`src/rtl/pow2_frac_eval.sv`:
```
// ----------------------------------------------------------------------------
// pow2_frac_eval
//
// Antilog mantissa evaluator. Given a fractional exponent f in [0,1), returns
// 2^f in [1,2) as Q1.7. Exponent bits are consumed MSB first, one per clock.
// For every set bit k the accumulator is multiplied by C_k = 2^(2^-k).
//
// Ports:
//   clk       in   1       clock, rising edge
//   rst       in   1       asynchronous active-low reset
//   start     in   1       request, sampled only while idle
//   frac_in   in   FRAC_W  fractional exponent, Q0.FRAC_W, captured with start
//   busy      out  1       evaluation in progress
//   done      out  1       one-cycle pulse, mant_out has just been updated
//   mant_out  out  8       2^f as Q1.7, held until the next done
//
// FRAC_W is legal from 1 to 8 because the constant table holds eight entries.
// ----------------------------------------------------------------------------
module pow2_frac_eval #(
    parameter int FRAC_W = 8
) (
    input  logic              clk,
    input  logic              rst,
    input  logic              start,
    input  logic [FRAC_W-1:0] frac_in,
    output logic              busy,
    output logic              done,
    output logic [7:0]        mant_out
);

    typedef enum logic {
        IDLE = 1'b0,
        EVAL = 1'b1
    } state_t;

    localparam int              CNT_W    = (FRAC_W > 1) ? $clog2(FRAC_W) : 1;
    localparam logic [CNT_W-1:0] LAST_CNT = CNT_W'(FRAC_W - 1);

    // C_k = 2^(2^-k) in Q1.7, rounded to nearest; idx = k-1.
    function automatic logic [7:0] c_rom(input logic [2:0] idx);
        case (idx)
            3'd0:    c_rom = 8'd181;
            3'd1:    c_rom = 8'd152;
            3'd2:    c_rom = 8'd140;
            3'd3:    c_rom = 8'd134;
            3'd4:    c_rom = 8'd131;
            3'd5:    c_rom = 8'd129;
            3'd6:    c_rom = 8'd129;
            default: c_rom = 8'd128;
        endcase
    endfunction

    state_t            state, state_next;
    logic [FRAC_W-1:0] shreg;
    logic [7:0]        acc;
    logic [CNT_W-1:0]  cnt;

    logic              load;
    logic              step;
    logic              last;

    logic [2:0]        rom_idx;
    logic [15:0]       prod;
    logic [7:0]        acc_next;
    logic              unused_prod_lsbs;

    // ------------------------------------------------------------------
    // State register
    // ------------------------------------------------------------------
    // NOTE: sequential state is updated with non-blocking assignments so
    // every register samples the values from before the edge.
    always_ff @(posedge clk or negedge rst) begin
        if (!rst) begin
            state <= IDLE;
        end else begin
            state <= state_next;
        end
    end

    // ------------------------------------------------------------------
    // Next-state logic
    // ------------------------------------------------------------------
    // NOTE: the default assignment first keeps this combinational block
    // from inferring a latch on any path that forgets to assign.
    always_comb begin
        state_next = state;
        case (state)
            IDLE:    if (load) state_next = EVAL;
            EVAL:    if (last) state_next = IDLE;
            default: state_next = IDLE;
        endcase
    end

    // ------------------------------------------------------------------
    // Output / control decode (busy and done themselves are registered)
    // ------------------------------------------------------------------
    always_comb begin
        load = 1'b0;
        step = 1'b0;
        last = 1'b0;
        case (state)
            IDLE: load = start;
            EVAL: begin
                step = 1'b1;
                last = (cnt == LAST_CNT);
            end
            default: ;
        endcase
    end

    // ------------------------------------------------------------------
    // Multiply step: the current exponent bit is always the shift MSB, and
    // the counter selects the matching constant.
    // ------------------------------------------------------------------
    assign rom_idx = 3'(cnt);
    assign prod    = 16'(acc) * 16'(c_rom(rom_idx));

    // Truncation discards the low product bits on purpose.
    assign unused_prod_lsbs = ^prod[6:0];

    always_comb begin
        acc_next = acc;
        if (shreg[FRAC_W-1]) begin
            acc_next = prod[15] ? 8'hFF : prod[14:7];
        end
    end

    // ------------------------------------------------------------------
    // Datapath registers
    // ------------------------------------------------------------------
    always_ff @(posedge clk or negedge rst) begin
        if (!rst) begin
            shreg    <= '0;
            acc      <= 8'h80;
            cnt      <= '0;
            busy     <= 1'b0;
            done     <= 1'b0;
            mant_out <= 8'h80;
        end else begin
            done <= 1'b0;
            if (load) begin
                shreg <= frac_in;
                acc   <= 8'h80;
                cnt   <= '0;
                busy  <= 1'b1;
            end else if (step) begin
                shreg <= shreg << 1;
                acc   <= acc_next;
                cnt   <= cnt + CNT_W'(1);
                if (last) begin
                    mant_out <= acc_next;
                    done     <= 1'b1;
                    busy     <= 1'b0;
                end
            end
        end
    end

endmodule
```
`config.mk`:
```
export PLATFORM = asap7
export DESIGN_NAME = pow2_frac_eval
export DESIGN_NICKNAME = d
export VERILOG_FILES = /design/src/rtl/pow2_frac_eval.sv
export SDC_FILE = /design/constraint.sdc
export NUM_CORES = 1
export LEC_CHECK = 0
export ABC_AREA = 1
export BUFFER_PORTS_ARGS = -buffer_cell BUFx2_ASAP7_75t_R
export CORE_UTILIZATION = 62
export CORNER = TC
export DETAILED_ROUTE_END_ITERATION = 16
export PLACE_DENSITY = 0.86
export SETUP_SLACK_MARGIN = 2.0
export SYNTH_ARGS = -nofsm -noshare
export SYNTH_HDL_FRONTEND = slang
export SYNTH_SLANG_ARGS = --single-unit
```
`constraint.sdc`:
```
# times in ps, capacitances in fF
create_clock -name clk -period 770 [get_ports clk]
set_input_delay 38.5 -clock clk [delete_from_list [all_inputs] [get_ports clk]]
set_output_delay 38.5 -clock clk [all_outputs]
set_load 1 [all_outputs]
```
# Word-level counts from Yosys, hierarchy flattened
# Index checks and enable logic that the tools add are counted.
[op_classes] n_div=0 n_mul=1 reduce_logical=6 mux=21 magnitude_cmp=0 n_addsub=1 n_bitwise=2 eq_ne=7 n_shift=0
[ops] operator="2-to-1 mux 8 bit" count=6
[ops] operator="case mux 6 bit (6 select lines)" count=1
[ops] operator="multiplier 8 x 8 -> 16 bit" count=1
[ops] operator="equality test 3 bit (second input constant)" count=4
[ops] operator="2-to-1 mux 1 bit" count=11
[ops] operator="equality test 3 x 2 -> 1 bit (second input constant)" count=2
[ops] operator="2-to-1 mux 3 bit" count=2
[ops] operator="nonzero test 2 bit" count=2
[ops] operator="adder 3 x 1 -> 3 bit (second input constant)" count=1
[ops] operator="equality test 3 x 1 -> 1 bit (second input constant)" count=1
[ops] operator="zero test 3 bit" count=1
[ops] operator="AND reduction 3 bit" count=1
[ops] operator="NOT 1 bit" count=2
[ops] operator="case mux 1 bit (2 select lines)" count=1
[ops] operator="AND reduction 2 bit" count=1
[ops] operator="OR reduction 2 bit" count=1
[word_totals] latchBits=0 regBits=30 output_inout_bits=10 ram_bits=0 in_bits=11 memories=0 mem_bits_ro=0

# Depth between registers and ports, before layout
[depth] ltp_word=8 ltp_mapped=22

# Least setup slack after synthesis
# Ideal clock, no wire load.
[synth_timing] path_kind="register to register" start="reg cnt[1]" end="reg acc[2]" path_stages_with_launch=20 required_time_ps=741.4 path_slack_ps=87.9 period_less_slack_ps=682.1 arrival_time_ps=653.4 n_path_buf=2 cell_sequence="DFFASRHQNx1 BUFx6f INVx2 OA21x2 BUFx2 AND2x2 FAx1 FAx1 FAx1 INVx1 FAx1 XOR2x2 AO21x1 AO21x1 INVx1 NOR2x1 OAI21x1 NAND2x2 OAI22x1 OAI21x1"
[synth_between] elab_chain_len=8
[synth_rtl] item="from (decl)" line="56" source="logic [CNT_W-1:0] cnt;"
[synth_rtl] item="from (signal assigned)" line="149" source="cnt <= cnt + CNT_W'(1);"
[synth_rtl] item="equality test 3 bit" line="41" source="case (idx)"
[synth_rtl] item="OR reduction 2 bit (no line)"
[synth_rtl] item="case mux 6 bit (6 select lines) (*)" line="41"
[synth_rtl] item="multiplier 8 x 8 -> 16 bit (*)" line="116" source="assign prod = 16'(acc) * 16'(c_rom(rom_idx));"
[synth_rtl] item="2-to-1 mux 8 bit (*)" line="124" source="acc_next = prod[15] ? 8'hFF : prod[14:7];"
[synth_rtl] item="2-to-1 mux 8 bit (*)" line="123" source="if (shreg[FRAC_W-1]) begin"
[synth_rtl] item="2-to-1 mux 8 bit (*)" line="146" source="end else if (step) begin"
[synth_rtl] item="2-to-1 mux 8 bit (*)" line="141" source="if (load) begin"
[synth_rtl] item="to (signal assigned)" line="148" source="acc <= acc_next;"
[synth_rtl] item="to (decl)" line="55" source="logic [7:0] acc;"
# Every way passes the cells marked *; elsewhere a longest branch is shown, timed or not. The select of a mux whose other input is x is not followed.
# A chain may end at the register's enable or synchronous reset.

# Worst setup path after layout
[layout_timing] start="reg cnt[1]" end="reg mant_out[1]"
[layout_between] elab_chain_len=6
[layout_rtl] item="equality test 3 bit" line="41"
[layout_rtl] item="OR reduction 2 bit (no line)"
[layout_rtl] item="case mux 6 bit (6 select lines)" line="41"
[layout_rtl] item="multiplier 8 x 8 -> 16 bit" line="116"
[layout_rtl] item="2-to-1 mux 8 bit" line="124"
[layout_rtl] item="2-to-1 mux 8 bit" line="123"
[layout_rtl] item="to (signal assigned)" line="151" source="mant_out <= acc_next;"
[layout_rtl] item="to (decl)" line="28" source="output logic [7:0] mant_out"
# Parallel ways exist; a longest one is shown, timed or not.

==> metrics <==
placed insts=530; post-synthesis sequential area ratio=21.9%; antenna-violating nets left=0; DRT iter0 DRCs=103; Worst Hold Class=in2async; WP buf/inv=3; CP Launch Type=flop; commonest non-fill, non-tap cell in the layout=INVx1; final setup fails=0; Post-synth top flop=DFFASRHQNx1; setup_tns=0 ps; busiest grt layer=M3; first-pass GRT wire length=1560 um; Post-Syn Area=52.0 um^2; post-place setup slack=39.7 ps; Crit Reg-Reg Endpoint=mant_out[1]; Residual DRC=0; post-CTS sizing=0; GRT Total Usage=9.50%; ant diodes=0; fillers=425; Worst R2R Path Depth=17; Skew-Pair Late Insertion Delay=50 ps; Chip Width=11.2 um; area share of the largest cell type after synthesis=21.9%; post-CTS setup buffers=0; Rows=33; worst path cell trace=INVx2 > OA21x2 > AND2x2 > FAx1 > FAx1 > FAx1 > INVx1 > FAx1 > XOR2x2 > AO21x1 > AO21x1 > INVx1 > NOR2x1 > OAI21x1 > NAND2x2 > OAI22x1 > AOI21x1; Area contributors post-synth=DFFASRHQNx1, XOR2x2, NAND2x1; IO Pins=21; slowest CP cell=DFFASRHQNx1; WHS=3.94 ps; CTS tree=done; headroom to the max-slew limit=35.7%; Setup Skew=4.61 ps; CTS buffer count=5; Synth Area per Inst=0.123 um^2; Fin. Hold Viols=0; clock sink count=30; M3 Usage GRT=22.4%; Max-Cap Viols=0; GRT overflow=0; most frequent cells in the layout=INVx1, NAND2x1, NOR2x1; Crit path max-delay family=adder cells; Async S/R FF share, synth=100%; largest net degree at the start of global routing=31; fmax=1.37 GHz; Worst Path Required=799 ps; die height=11.2 um; Synth cell types=35; status=complete, no violations; H-tree depth=2; Core Box Area=81.3 um^2; post-layout min period=730 ps; Worst-path clk slew=31 ps; Nets=501; R2R setup slack=40 ps; M4 Use GR=1.53%; Yosys warning count=1; Worst Setup Path Type=reg2reg; vias per std cell=6.52; cell count after synthesis=424; Worst-Margin Slew=206 ps; fin crit share=94.9%; WL final=909 um; Pins Over Slew Limit=0; area leader, netlist=DFFASRHQNx1; CP max FO=9; # hold bufs at CTS=0; CP arrival=759 ps; GPL Wtd Cong=0.572; Post-Layout Cell Count=538; port bufs=20; first drt pass iteration count=4; cell repeated most along the worst path=FAx1; r2r startpoint=cnt[1]; clock root cell=BUFx2; wire length per cell=1.69 um; crit-path max cell delay=94 ps; Post-DP HPWL=777 um; initial core utilization=64.0%; post-route setup slack=39.6 ps; ratio of cells with drive above 1 in the final layout=23.7%; CP endpoint kind=flop; grt M2 use=20.3%; Seq cells post-synth=30; vias in the first global route=3,437; routed vias=3,509; Syn-to-layout area delta=8.89%; Longest Clk Path Bufs=2; Die Area=125 um^2; RSZ-0062 raised after global routing=no
worst max path at each step:
stage                       from           to  cells after the start
after floorplan           cnt[1]       acc[2]                     19
after global placement    cnt[1]       acc[7]                     17
after detailed placement  cnt[1]       acc[7]                     17
after CTS                 cnt[1]  mant_out[1]                     17
after global routing      cnt[1]  mant_out[1]                     17
final                     cnt[1]  mant_out[1]                     17
metal layers:
layer | share of wire [%] | up-vias | wire length [um]
M3 | 57 | 174 | 518
M7 | 0 | - | 0
M4 | 8.9 | 19 | 81
M5 | 1.1 | 0 | 10
M2 | 33 | 1940 | 299
M1 | - | 1376 | -
M6 | 0 | 0 | 0
cell type report:
type | instances | area [um^2] | share of cell area, %
timing repair buffer | 25 | 1.90 | 3.35
tap | 66 | 1.92 | 3.40
clock inverter | 1 | 0.0875 | 0.154
clock buffer | 7 | 0.744 | 1.31
sequential | 30 | 11.4 | 20.1
multi-input combinational | 313 | 36.2 | 64.0
inverter | 66 | 3.05 | 5.38
tie | 30 | 1.31 | 2.32
registers in the layout, indices dropped and copies added (netlist names):
signal    cells
done          1
mant_out      8
cnt           3
shreg         8
busy          1
acc           8
state         1
Yosys cell counts, types with 2 or more instances:
| master | instances |
|---|---|
| NOR3x1 | 5 |
| BUFx2 | 11 |
| AND2x2 | 20 |
| DFFASRHQNx1 | 30 |
| AOI21x1 | 36 |
| NAND2x1 | 49 |
| OA21x2 | 3 |
| AO22x1 | 9 |
| AO21x1 | 28 |
| AND3x1 | 11 |
| OAI22x1 | 5 |
| NAND2x2 | 4 |
| INVx2 | 11 |
| NOR2x2 | 4 |
| OR3x1 | 4 |
| FAx1 | 19 |
| NOR2x1 | 42 |
| XOR2x2 | 27 |
| NAND3x1 | 4 |
| INVx1 | 55 |
| OAI21x1 | 28 |
| XNOR2x2 | 5 |
| OA211x2 | 2 |
per-stage QoR:
stage	instance area [um^2]	util, %
global route	56.6	69.6
CTS	56.6	69.6
floorplan	53.3	-
detailed placement	55.8	68.6
finish	56.6	69.6
global placement	55.8	68.6
cells by family (layout without fill, tap and decap cells):
family / count (synthesis) / after routing / synth area share [%]
other: 1 / 30 / 0.0841
AOI/OAI and AO/OA: 114 / 114 / 24.7
and+or+nand+nor: 147 / 147 / 27.4
adders and majority gates: 19 / 19 / 7.46
DFF: 30 / 30 / 21.9
buffers and inverters: 80 / 99 / 8.35
xor gates and xnor gates: 33 / 33 / 10.2
Power is not shown: default switching activity piles up to over one toggle a cycle in this logic, so the estimate is an artifact.
